$ cat src/rtl/cpu_pkg.sv
// Shared definitions for the 8-bit CPU control path: instruction classes,
// ALU opcodes, sequencer states and instruction field positions.
package cpu_pkg;

  localparam int INSTR_W = 10;

  localparam logic [1:0] CLS_ALU  = 2'b00;
  localparam logic [1:0] CLS_LDI  = 2'b01;
  localparam logic [1:0] CLS_OUT  = 2'b10;
  localparam logic [1:0] CLS_MISC = 2'b11;

  localparam logic [2:0] ALU_ADD = 3'd0;
  localparam logic [2:0] ALU_SUB = 3'd1;

  typedef enum logic [1:0] {
    ST_IDLE  = 2'd0,
    ST_ISSUE = 2'd1,
    ST_WAIT  = 2'd2,
    ST_EMIT  = 2'd3
  } seq_state_t;

  // Field positions within the 10-bit instruction word.
  localparam int CLS_HI    = 9;
  localparam int CLS_LO    = 8;
  localparam int OP_HI     = 7;
  localparam int OP_LO     = 5;
  localparam int ALU_RD_HI = 3;
  localparam int ALU_RD_LO = 2;
  localparam int RS_HI     = 1;
  localparam int RS_LO     = 0;
  localparam int LDI_RD_HI = 5;
  localparam int LDI_RD_LO = 4;
  localparam int IMM_HI    = 3;
  localparam int IMM_LO    = 0;

  function automatic logic [1:0] instr_cls(input logic [INSTR_W-1:0] w);
    return w[CLS_HI:CLS_LO];
  endfunction

endpackage

$ cat src/rtl/alu_issue_seq_regfile.sv
// Small register file for the ALU issue sequencer: two combinational read
// ports, one clocked write port, all entries cleared on reset.
module seq_regfile #(
  parameter int DATA_W = 4,
  parameter int NREGS  = 4,
  parameter int REG_AW = 2
) (
  input  logic              clk,
  input  logic              rst_n,
  input  logic              we,
  input  logic [REG_AW-1:0] waddr,
  input  logic [DATA_W-1:0] wdata,
  input  logic [REG_AW-1:0] raddr_a,
  output logic [DATA_W-1:0] rdata_a,
  input  logic [REG_AW-1:0] raddr_b,
  output logic [DATA_W-1:0] rdata_b
);

  logic [DATA_W-1:0] regs [NREGS];

  genvar gi;
  generate
    for (gi = 0; gi < NREGS; gi++) begin : g_reg
      logic [DATA_W-1:0] q_reg;

      always_ff @(posedge clk or negedge rst_n) begin
        if (!rst_n) begin
          q_reg <= '0;
        end else if (we && (waddr == REG_AW'(gi))) begin
          q_reg <= wdata;
        end
      end

      assign regs[gi] = q_reg;
    end
  endgenerate

  assign rdata_a = regs[raddr_a];
  assign rdata_b = regs[raddr_b];

endmodule

$ cat src/rtl/alu_issue_seq.sv
// ALU issue sequencer: decodes instructions, issues ALU ops, writes results
// back and emits register values. Optional zero flag / SKZ via ZERO_FLAG_EN.
module alu_issue_seq
  import cpu_pkg::*;
#(
  parameter int DATA_W  = 4,
  parameter int NREGS   = 4,
  parameter int ALU_LAT = 1
) (
  input  logic              clk,
  input  logic              rst_n,
  input  logic [9:0]        instr,
  input  logic              instr_valid,
  output logic              instr_ready,
  output logic              alu_en,
  output logic [2:0]        alu_opcode,
  output logic [DATA_W-1:0] alu_in_1,
  output logic [DATA_W-1:0] alu_in_2,
  input  logic [DATA_W-1:0] alu_result,
  output logic [DATA_W-1:0] res_data,
  output logic              res_valid,
  input  logic              res_ready,
  output logic              zero_flag
);

  localparam int REG_AW = $clog2(NREGS);
  localparam int CNT_W  = 2;

  seq_state_t        state_reg, state_next;
  logic [2:0]        op_reg, op_next;
  logic [DATA_W-1:0] in1_reg, in1_next;
  logic [DATA_W-1:0] in2_reg, in2_next;
  logic [REG_AW-1:0] rd_reg, rd_next;
  logic [CNT_W-1:0]  cnt_reg, cnt_next;
  logic [DATA_W-1:0] res_data_reg, res_data_next;

  logic              accept;
  logic              discard;
  logic              wb;
  logic [1:0]        cls;
  logic              rf_we;
  logic [REG_AW-1:0] rf_waddr;
  logic [DATA_W-1:0] rf_wdata;
  logic [REG_AW-1:0] rf_raddr_a, rf_raddr_b;
  logic [DATA_W-1:0] rf_rdata_a, rf_rdata_b;

  assign cls         = instr_cls(instr);
  assign instr_ready = (state_reg == ST_IDLE);
  assign accept      = instr_valid && instr_ready;
  assign wb          = (state_reg == ST_WAIT) && (cnt_reg == '0);
  assign rf_raddr_a  = REG_AW'(instr[ALU_RD_HI:ALU_RD_LO]);
  assign rf_raddr_b  = REG_AW'(instr[RS_HI:RS_LO]);

  seq_regfile #(
    .DATA_W(DATA_W),
    .NREGS (NREGS),
    .REG_AW(REG_AW)
  ) u_regfile (
    .clk    (clk),
    .rst_n  (rst_n),
    .we     (rf_we),
    .waddr  (rf_waddr),
    .wdata  (rf_wdata),
    .raddr_a(rf_raddr_a),
    .rdata_a(rf_rdata_a),
    .raddr_b(rf_raddr_b),
    .rdata_b(rf_rdata_b)
  );

  always_comb begin
    state_next    = state_reg;
    op_next       = op_reg;
    in1_next      = in1_reg;
    in2_next      = in2_reg;
    rd_next       = rd_reg;
    cnt_next      = cnt_reg;
    res_data_next = res_data_reg;
    rf_we         = 1'b0;
    rf_waddr      = rd_reg;
    rf_wdata      = alu_result;

    case (state_reg)
      ST_IDLE: begin
        if (accept && !discard) begin
          case (cls)
            CLS_ALU: begin
              op_next    = instr[OP_HI:OP_LO];
              in1_next   = rf_rdata_a;
              in2_next   = rf_rdata_b;
              rd_next    = REG_AW'(instr[ALU_RD_HI:ALU_RD_LO]);
              state_next = ST_ISSUE;
            end
            CLS_LDI: begin
              rf_we    = 1'b1;
              rf_waddr = REG_AW'(instr[LDI_RD_HI:LDI_RD_LO]);
              rf_wdata = DATA_W'(instr[IMM_HI:IMM_LO]);
            end
            CLS_OUT: begin
              res_data_next = rf_rdata_b;
              state_next    = ST_EMIT;
            end
            default: ;
          endcase
        end
      end
      ST_ISSUE: begin
        cnt_next   = CNT_W'(ALU_LAT - 1);
        state_next = ST_WAIT;
      end
      ST_WAIT: begin
        if (wb) begin
          rf_we      = 1'b1;
          state_next = ST_IDLE;
        end else begin
          cnt_next = cnt_reg - 1'b1;
        end
      end
      ST_EMIT: begin
        if (res_ready) state_next = ST_IDLE;
      end
      default: state_next = ST_IDLE;
    endcase
  end

  always_ff @(posedge clk or negedge rst_n) begin
    if (!rst_n) begin
      state_reg    <= ST_IDLE;
      op_reg       <= '0;
      in1_reg      <= '0;
      in2_reg      <= '0;
      rd_reg       <= '0;
      cnt_reg      <= '0;
      res_data_reg <= '0;
    end else begin
      state_reg    <= state_next;
      op_reg       <= op_next;
      in1_reg      <= in1_next;
      in2_reg      <= in2_next;
      rd_reg       <= rd_next;
      cnt_reg      <= cnt_next;
      res_data_reg <= res_data_next;
    end
  end

`ifdef ZERO_FLAG_EN
  logic zf_reg, zf_next;
  logic skip_reg, skip_next;

  // A pending skip swallows the next accepted instruction, whatever its class.
  always_comb begin
    zf_next   = zf_reg;
    skip_next = skip_reg;
    if (wb) zf_next = (alu_result == '0);
    if (accept) begin
      if (skip_reg) begin
        skip_next = 1'b0;
      end else if ((cls == CLS_MISC) && zf_reg) begin
        skip_next = 1'b1;
      end
    end
  end

  always_ff @(posedge clk or negedge rst_n) begin
    if (!rst_n) begin
      zf_reg   <= 1'b0;
      skip_reg <= 1'b0;
    end else begin
      zf_reg   <= zf_next;
      skip_reg <= skip_next;
    end
  end

  assign zero_flag = zf_reg;
  assign discard   = skip_reg;
`else
  assign zero_flag = 1'b0;
  assign discard   = 1'b0;
`endif

  assign alu_en     = (state_reg == ST_ISSUE);
  assign alu_opcode = op_reg;
  assign alu_in_1   = in1_reg;
  assign alu_in_2   = in2_reg;
  assign res_data   = res_data_reg;
  assign res_valid  = (state_reg == ST_EMIT);

endmodule

$ cat config.mk
export PLATFORM = asap7
export DESIGN_NAME = alu_issue_seq
export DESIGN_NICKNAME = d
export VERILOG_FILES = /design/src/rtl/cpu_pkg.sv /design/src/rtl/alu_issue_seq_regfile.sv /design/src/rtl/alu_issue_seq.sv
export SDC_FILE = /design/constraint.sdc
export NUM_CORES = 1
export LEC_CHECK = 0
export BUFFER_PORTS_ARGS = -buffer_cell BUFx3_ASAP7_75t_R
export CORE_AREA = 1 1 10 10.2
export CORNER = BC
export CTS_CLUSTER_SIZE = 8
export DETAILED_ROUTE_END_ITERATION = 8
export DIE_AREA = 0 0 11 11.2
export GPL_ROUTABILITY_DRIVEN = 0
export GPL_TIMING_DRIVEN = 0
export HOLD_SLACK_MARGIN = 2.0
export SYNTH_ARGS = -nofsm -noshare
export SYNTH_HDL_FRONTEND = slang
export SYNTH_SLANG_ARGS = --single-unit
$ cat constraint.sdc
# times in ps, capacitances in fF
create_clock -name clk -period 380 [get_ports clk]
set_input_delay 76 -clock clk [delete_from_list [all_inputs] [get_ports clk]]
set_output_delay 76 -clock clk [all_outputs]
set_load 0.5 [all_outputs]
After elaboration in Yosys (flattened, before gate mapping) --
Index checks and enable logic that the tools add are counted.
Operators by class: $add $sub $neg 1, muxes and demuxes 23, reductions and logical operators 15, bitwise gates (word level) 2, order comparisons 2, eq/ne operators 13
Operators by type and width (count):
- 4-bit two-way mux | 7
- 4-bit binary-select mux with 2-bit select | 2
- 2-bit two-way mux | 7
- 2-bit == test, second input constant | 5
- 2-bit logical NOT | 4
- 2-bit case mux with 2 select lines | 2
- 2-bit case mux with 4 select lines | 1
- 2-bit by 1-bit == test with 1-bit output, second input constant | 3
- 3-bit >= comparator, second input constant | 2
- 1-bit logical AND | 6
- 2-bit NOT with 3-bit output | 2
- 3-bit AND reduction | 2
- 2-bit by 1-bit != test with 1-bit output, second input constant | 2
- 2-bit != test, second input constant | 2
- 4-bit AND reduction | 1
- 1-bit two-way mux | 3
- 3-bit by 1-bit != test with 1-bit output, second input constant | 1
- 1-bit case mux with 2 select lines | 1
- 2-bit AND reduction | 1
- 2-bit nonzero test | 1
- 2-bit by 1-bit subtractor with 2-bit output, second input constant | 1
Storage, ports and cells: register bits 37, input bits 18, word-level logic and storage cells 67

Logic depth before layout (Yosys ltp) --
Gate-level depths: netlist of run 1.
depth in word-level cells 6, depth in mapped cells 7, mapped depth without buffers 4

Cells and area by module --
A second synthesis of run 1 with hierarchy kept.
Unflattened totals: cells, all modules 244, area total of the unflattened synthesis 32.513 µm²
By module, submodules not included:
- alu_issue_seq | area each 17.000 µm², times used 1, seq. area each 7.961 µm², cells an instance 121
- seq_regfile | area each 15.513 µm², times used 1, seq. area each 6.065 µm², cells an instance 123

Worst setup path before layout of run 1 --
No wires, ideal clock.
kind input to register, start point input instr[9], end point register in1_reg[0] (netlist: alu_in_1[0]), setup time 14.9 ps, stages on the path 4, path buffers 0, arrival 167.2 ps, slack 197.9 ps, path through INVx1 -> AND5x1 -> AND3x1 -> AO221x1
On the way: cells in the longest elaborated chain, start to end 2
RTL lines:
- from (decl) | line alu_issue_seq.sv:12 | input logic [9:0] instr,
- 2-bit logical NOT | line alu_issue_seq.sv:85 | case (cls)
- 3-bit AND reduction (no line)
- to (signal assigned) | line alu_issue_seq.sv:137 | in1_reg <= in1_next;
- to (decl) | line alu_issue_seq.sv:31 | logic [DATA_W-1:0] in1_reg, in1_next;
No other way between the ends. A chain may end at the register's enable or synchronous reset.

Final worst setup path of run 1 --
start point register state_reg[0], end point output alu_en
On the way: cells in the longest elaborated chain, start to end 1
RTL lines:
- from (decl) | line alu_issue_seq.sv:29 | seq_state_t state_reg, state_next;
- from (signal assigned) | line alu_issue_seq.sv:135 | state_reg <= state_next;
- 2-bit by 1-bit == test with 1-bit output | line alu_issue_seq.sv:180 | assign alu_en = (state_reg == ST_ISSUE);
- to (decl) | line alu_issue_seq.sv:15 | output logic alu_en,
No other way between the ends.

==> results of run 1 <==
[where the power goes]
| part | switching, W | internal, W |
|---|---|---|
| combinational | 0.000140 | 0.000180 |
| sequential | 0.0000493 | 0.000238 |
| clock | 0.0000531 | 0.0000249 |
| total | 0.000242 | 0.000443 |
[kinds of logic after synthesis]
| logic type | synth area share (%) |
|---|---|
| buf+inv | 9.718 |
| compound gates | 25.21 |
| other cells | 0.2817 |
| flops | 45.16 |
| simple gates | 19.62 |
[cell usage in the layout (no fill, tap or decap), types with 2 or more instances in the layout]
cell type	count
AO21x2	3
OA211x2	5
AO221x2	4
AND2x2	7
BUFx2	13
OR4x1	3
TIEHIx1	37
DFFASRHQNx1	37
AO21x1	22
NAND2x1	21
AO22x1	9
AND5x1	3
AND4x1	2
AOI21x1	2
NOR2x1	11
BUFx6f	4
AND3x1	10
INVx1	44
AO221x1	4
BUFx3	33
AND4x2	4
OA21x2	17
AO32x1	4
[through the flow]
step	setup WS [ps]	std cells	cell area, um^2	util [%]
2_1_floorplan	197.9	265	32.63	-
4_1_cts	159.2	372	38.05	47.65
3_5_place_dp	172.2	364	37.44	46.88
6_report	160.6	372	38.05	47.65
5_1_grt	153.5	372	38.05	47.65
3_3_place_gp	172.8	364	37.44	46.88
[worst max path at each step]
| stage | start | endpoint | slack (ps) | cells past startpoint |
|---|---|---|---|---|
| finish | state_reg[0] | alu_en | 161 | 4 |
| global route | state_reg[0] | alu_en | 153 | 4 |
| global placement | instr[9] | alu_in_1[2] | 173 | 5 |
| floorplan | instr[9] | alu_in_1[0] | 198 | 4 |
| CTS | state_reg[0] | alu_en | 159 | 4 |
| detailed placement | instr[9] | alu_in_1[2] | 172 | 5 |
[metal layers]
metal  share of wire, %  track usage (%)  vias up
M7                    0                0        -
M3                   48            12.80      109
M5                  4.0            2.404        0
M6                    0                0        0
M2                   41            14.38     1231
M1                    -                -      892
M4                  7.8            2.078       27
[area by class of cell]
cell class | instances | area, um^2 | area share, %
inverter | 44 | 1.925 | 5.057
multi-input combinational | 135 | 13.92 | 36.59
tap | 66 | 1.925 | 5.057
clock inverter | 2 | 0.1750 | 0.4598
clock buffer | 6 | 0.4374 | 1.149
buffer | 11 | 1.094 | 2.874
sequential | 37 | 14.03 | 36.86
tie | 38 | 1.662 | 4.368
timing repair buffer | 33 | 2.887 | 7.586
[worst max-delay path, delay by kind of cell (launching register included)]
family,cells,cell delay (ps)
DFF,1,46
buffers and inverters,3,40
and+or+nand+nor,1,17
==> results.yml, run 1 <==
status:
  status: "complete, no violations"
worst_setup_path:
  arrival_ps: 143
  r2r_start: "state_reg[1]"
  critical_path.endpoint_type: "output pin"
  reg2reg_to: "alu_in_2[3]"
  ff2ff_path_depth: 7
  worstPathMaxFanout: 8
  max_stage_delay_ps: 46
  regToRegSetupSlack_ps: 203
  start_kind: "flip-flop"
  setup.worst_path.class: "reg -> out"
  required_ps: 304
  crit_chain: "BUFx6f, INVx1, AND2x2, BUFx3"
  critPathSlowestCell: "DFFASRHQNx1"
placement:
  dpl.hpwl_um: 490.5
  io_buffers: 33
synthesis:
  syn_inst: 229
  ys_seq_area_share_pct: 45.16
  synth_area_leaders: "DFFASRHQNx1, AO21x1, INVx1"
  synth.most_common_cell: "INVx1"
  yosys-top-cells-count: "INVx1, DFFASRHQNx1, AO21x1, NAND2x1, OA21x2"
  ys_ff_latch: 37
  synth_area_leader_cell: "DFFASRHQNx1"
  synth_top_area_share_pct: 45.16
  synth_cell_types: 27
  syn_area_um2: 31.06
  synth_warnings: 1
  async_flop_share_pct: 100.0
  ys.flop_type: "DFFASRHQNx1"
  avgSynthCellArea_um2: 0.1356
routing:
  routed_wl_um: 629
  wl_m4_um: 49
  dr.pass1.iters: 4
  wire_per_inst_um: 1.691
  antenna_violating_nets_post_route: 0
  drt-initial-drc-count: 57
  drt-m2-wl_um: 255
  via_per_inst: 6.073
  route.m3.wl_um: 299
  vias: 2259
  drc: 0
sta:
  max_slew.worst_pin.slew_ps: 84.95
  period_needed_ps: 219.4
  finalHoldViolations: 0
  fmax_mhz: 4558
  grt_setup_unrepaired: "no"
  fin_tns_setup_ps: 0
  whs_ps: 42.30
  fin_skew_ps: 3.638
  slew_headroom_pct: 73.45
  setup_violations: 0
  slew_viol_final: 0
  fin_crit_sh_pct: 57.74
clocking:
  clock_latency_ps: 40
  clockBufferDepth: 2
  postCtsSetupRepairBufs: 0
  numCtsBuffers: 5
  tritoncts: "done"
  htree_levels: 2
  hold_buffers: 0
  cts-resized-gates: 0
  cts_num_sinks: 37
  root_buffer: "BUFx2"
  clk_pin_slew_ps: 26
worst_hold_path:
  hp-class: "in -> async"
floorplan:
  pin_count: 37
  die_x_um: 11
  die_area_um2: 123.2
  core_um2: 79.87
  rows: 33
  start_util_pct: 38.88
  die_h_um: 11.20
grt:
  grt_usage_pct: 6.473
  grt_max_degree: 38
  grt.overflow.total: 0
  first_global_vias: 2141
  grt_pass1_wl_um: 1011
final_layout:
  fill_cells: 444
  synthToLayoutAreaGrowth_pct: 22.54
  largest_reg_flops: 16
  drive_above_1_share_pct: 31.05
  finalNetCount: 323
  diodes: 0
pwr:
  ir_worst_vdd_mv: 3.247
  powerDensity_nw_per_um2: 18000
  p_leak_nw: 18.00
  power_w: 0.0006851
flow_run:
  drv_cap: 0
Power figures use the tool's default switching activity.
==> inputs of run 2 (changes only) <==
Clock period 380 ps to 185 ps, I/O delays scaled along.
==> run 2 against run 1 <==
Net effect:
- register-to-register slack got worse by 200 ps
- worst hold slack got worse by 39 ps
- cell count did not move
- critical endpoint is now instr_ready
- critical path type unchanged
- die area did not move
- highest routed layer unchanged
==> results.yml, run 2 (synthesized netlist as in run 1, its figures left out) <==
final_layout:
  final_common_cell: "INVx1"
  synthToLayoutAreaGrowth_pct: 22.58
  fin_util_pct: 47.66
  diodes: 0
  drive_above_1_share_pct: 31.37
  finalNetCount: 323
  mostFrequentLayoutCells: "INVx1, DFFASRHQNx1, TIEHIx1, BUFx3, AO21x1"
  largest_reg_flops: 16
  fill_cells: 443
  final_area_um2: 38.07
floorplan:
  pin_count: 37
  die_h_um: 11.20
  core_um2: 79.87
  rows: 33
  start_util_pct: 38.88
  die_area_um2: 123.2
  die_x_um: 11
pwr:
  ir_worst_vdd_mv: 6.663
  powerDensity_nw_per_um2: 36990
  p_leak_nw: 18.02
  swShare_pct: 35.37
  p_int_w: 0.0009100
  sequentialPowerShare_pct: 41.9
  power_w: 0.001408
  p_comb_share_pct: 46.7
  pwr-share-clk_pct: 11.4
  power.switching_w: 0.0004980
routing:
  drc: 0
  route.m3.wl_um: 300
  dr.pass1.iters: 3
  wl_m4_um: 46
  wire_per_inst_um: 1.694
  via_per_inst: 6.062
  routed_wl_um: 630
  drt-initial-drc-count: 57
  antenna_violating_nets_post_route: 0
  vias: 2255
  top_layer: "M5"
  drt-m2-wl_um: 257
clocking:
  clockBufferDepth: 2
  numCtsBuffers: 5
  tritoncts: "done"
  htree_levels: 2
  root_buffer: "BUFx2"
  cts_num_sinks: 37
  hold_buffers: 0
  clock_latency_ps: 40
  clk_pin_slew_ps: 26
grt:
  first_global_vias: 2141
  grt.overflow.total: 0
  grt_max_degree: 38
  grt_usage_pct: 6.473
  grt_pass1_wl_um: 1011
sta:
  fin_skew_ps: 3.637
  fin_crit_sh_pct: 95.97
  slew_viol_final: 0
  finalHoldViolations: 0
  setup_violations: 0
  max_slew.worst_pin.slew_ps: 84.94
  period_needed_ps: 177.5
  slew_headroom_pct: 73.46
  grt_setup_unrepaired: "no"
  fmax_mhz: 5632
  fin_tns_setup_ps: 0
placement:
  placed_cell_area_um2: 37.44
  dpl.hpwl_um: 490.5
  io_buffers: 33
worst_setup_path:
  arrival_ps: 141
  worstPathMaxFanout: 8
  critical_path.endpoint_type: "output pin"
  required_ps: 148
  start_kind: "flip-flop"
  ff2ff_path_depth: 7
  setup.worst_path.class: "reg -> out"
flow_run:
  drv_cap: 0
status:
  status: "complete, no violations"
worst_hold_path:
  hp-class: "in -> async"
==> run 2: final timing paths <==
| check | start | slack [ps] | endpoint |
|---|---|---|---|
| setup / recovery | state_reg[0] | 7 | instr_ready |
| hold / removal | rst_n | 3 | state_reg[0] |
| setup reg to reg | state_reg[1] | 8 | alu_in_2[3] |
| hold reg to reg | alu_in_2[1] | 49 | alu_in_2[1] |
| max in group asynchronous | rst_n | 158 | alu_in_1[1] |
| min in group clk | res_ready | 11 | state_reg[0] |
==> run 2: routing by layer <==
layer  GRT usage [%]  vias up
M3             12.80      105
M6                 0        0
M7                 0        -
M1                 -      892
M5             2.404        0
M4             2.078       27
M2             14.38     1231
==> run 2: power by group through the flow <==
stage / Combinational (W) / Clock, W / Sequential [W]
after global placement: 0.000654 / 0 / 0.000599
after CTS: 0.000661 / 0.000163 / 0.000591
after global routing: 0.000691 / 0.000171 / 0.000600
final: 0.000657 / 0.000160 / 0.000590
after floorplan: 0.000492 / 0 / 0.000587
after detailed placement: 0.000659 / 0 / 0.000601
==> run 2: critical path, cell delays in order (launching register included) <==
cell and delay (ps):
DFFASRHQNx1 46, BUFx6f 18, NAND2x1 14, INVx1 10, BUFx3 14
==> run 2: layout make-up <==
type | instances | area, um^2 | share of cell area [%]
flip-flops and latches | 37 | 14.03 | 36.84
multi-input cells | 135 | 13.92 | 36.58
repair buffers | 33 | 2.887 | 7.583
inverters | 44 | 1.939 | 5.094
well taps | 66 | 1.925 | 5.056
tie cells | 38 | 1.662 | 4.366
plain buffers | 11 | 1.094 | 2.872
clock buffers | 6 | 0.4374 | 1.149
clock inverters | 2 | 0.1750 | 0.4596
==> run 2: what timing repair did <==
item                                    CTS  global route
setup buffers                             0             0
endpoints found under the setup margin    0             1
gates resized for setup                   0             1
==> run 2: stage by stage <==
stage	hold WS (ps)	std cells	setup slack, ps
3_3_place_gp	48.19	364	12.90
3_5_place_dp	48.36	364	12.64
2_1_floorplan	20.10	265	20.08
4_1_cts	3.162	372	3.228
6_report	3.305	372	7.451
5_1_grt	2.093	372	0.8821
==> inputs of run 3 (changes only) <==
Settings changed: CORE_AREA 1 1 10 10.2 to 1.2 1.2 10.2 10.4, DIE_AREA 0 0 11 11.2 to 0 0 11.4 11.6.
==> run 3 against run 2 <==
Net effect:
- clock skew is 0.086 ps lower
- register-to-register slack hardly changed
- core utilization is 0.88 points higher
- sequential share of layout area is 0.45 points lower
==> results.yml, run 3 (synthesized netlist as in run 1, its figures left out) <==
status:
  status: "complete, no violations"
placement:
  dpl.hpwl_um: 487.6
  io_buffers: 33
clocking:
  clk_pin_slew_ps: 26
  cts_num_sinks: 37
  clockBufferDepth: 2
  root_buffer: "BUFx2"
  htree_levels: 2
  tritoncts: "done"
  clock_latency_ps: 39
  numCtsBuffers: 5
pwr:
  ir_worst_vdd_mv: 7.164
  p_leak_nw: 18.52
  powerDensity_nw_per_um2: 38080
worst_setup_path:
  r2r_start: "state_reg[1]"
  required_ps: 212
  critical_path.endpoint_type: "flip-flop"
  setup.worst_path.class: "reg -> reg"
  crit_start: "state_reg[1]"
  regToRegSetupSlack_ps: 9
  start_kind: "flip-flop"
  ff2ff_path_depth: 5
  reg2reg_to: "u_regfile.g_reg[2].q_reg[1]"
  arrival_ps: 203
  worstPathMaxFanout: 9
final_layout:
  finalNetCount: 325
  fin_util_pct: 48.54
  largest_reg_flops: 16
  final_common_cell: "INVx1"
  diodes: 0
  mostFrequentLayoutCells: "INVx1, DFFASRHQNx1, TIEHIx1, BUFx3, AO21x1"
  fill_cells: 458
  synthToLayoutAreaGrowth_pct: 24.09
  drive_above_1_share_pct: 31.82
routing:
  dr.pass1.iters: 4
  antenna_violating_nets_post_route: 0
  vias: 2227
  wire_per_inst_um: 1.666
  drt-m2-wl_um: 248
  via_per_inst: 5.955
  drc: 0
  wl_m4_um: 54
  drt-initial-drc-count: 68
  route.m3.wl_um: 294
  routed_wl_um: 623
sta:
  max_slew.worst_pin.slew_ps: 99.47
  grt_setup_unrepaired: "no"
  slew_headroom_pct: 68.91
  whs_ps: 10.99
  period_needed_ps: 176.1
  fin_skew_ps: 3.552
  fin_crit_sh_pct: 95.21
  setup_violations: 0
  finalHoldViolations: 0
  fmax_mhz: 5677
  slew_viol_final: 0
  fin_tns_setup_ps: 0
grt:
  grt_usage_pct: 5.889
  grt.overflow.total: 0
  grt_max_degree: 38
  first_global_vias: 2086
  grt_pass1_wl_um: 1010
floorplan:
  start_util_pct: 39.12
  pin_count: 37
  die_area_um2: 132.2
  die_h_um: 11.60
  rows: 33
  core_um2: 79.39
  die_x_um: 11.40
flow_run:
  drv_cap: 0
worst_hold_path:
  hp-class: "in -> async"
## run 3: cell types whose count changed in the layout (fill, tap and decap cells not counted), sizes merged
cell  change
BUF       +3
INV       -1
## run 3: repair_timing
item / CTS / global route
hold buffers: 0 / 1
setup buffers: 0 / 1
resized for setup: 0 / 1
endpoints found under the hold margin: 0 / 1
endpoints found under the setup margin: 0 / 1
## run 3: worst max-delay path, stage by stage, from the launching register on
cell and delay, ps:
DFFASRHQNx1 46, BUFx6f 18, INVx1 22, AND5x1 41
AO22x1 23, AO21x1 12
## run 3: how the worst max path moves through the flow
stage                                       end  depth (start not counted)
floorplan                           alu_in_2[3]                          7
global placement                    alu_in_2[3]                          7
detailed placement                  alu_in_2[3]                          7
CTS                                      alu_en                          4
global route                        instr_ready                          4
finish              u_regfile.g_reg[2].q_reg[1]                          5
## run 3: layout make-up
type	instances	area (um^2)	share of cell area [%]
Tie cell	38	1.662	4.313
Tap cell	66	1.925	4.994
Inverter	44	1.939	5.032
Clock inverter	1	0.08748	0.2270
Clock buffer	7	0.8311	2.157
Buffer	11	1.094	2.838
Timing Repair Buffer	35	3.047	7.908
Sequential cell	37	14.03	36.40
Multi-Input combinational cell	135	13.92	36.13
## run 3: power breakdown
part / switching, W / internal (W)
registers: 0.0000996 / 0.000489
logic: 0.000287 / 0.000372
clock network: 0.000106 / 0.000113
total: 0.000493 / 0.000974
## run 3: per-stage QoR
| stage | std cells | setup slack, ps | total power, W | cell area, um^2 |
|---|---|---|---|---|
| floorplan | 265 | 20.08 | 0.001078 | 32.63 |
| global placement | 364 | 13.43 | 0.001254 | 37.44 |
| detailed placement | 364 | 13.08 | 0.001257 | 37.44 |
| CTS | 372 | 3.944 | 0.001473 | 38.36 |
| global route | 374 | 2.189 | 0.001528 | 38.53 |
| finish | 374 | 8.864 | 0.001467 | 38.53 |
## run 3: layer usage
metal | track usage [%] | vias up | share of wire [%]
M7 | 0 | - | 0
M6 | 0 | 0 | 0
M5 | 1.822 | 0 | 4.0
M4 | 2.118 | 27 | 8.7
M3 | 11.06 | 116 | 47
M2 | 13.84 | 1188 | 40
M1 | - | 896 | -
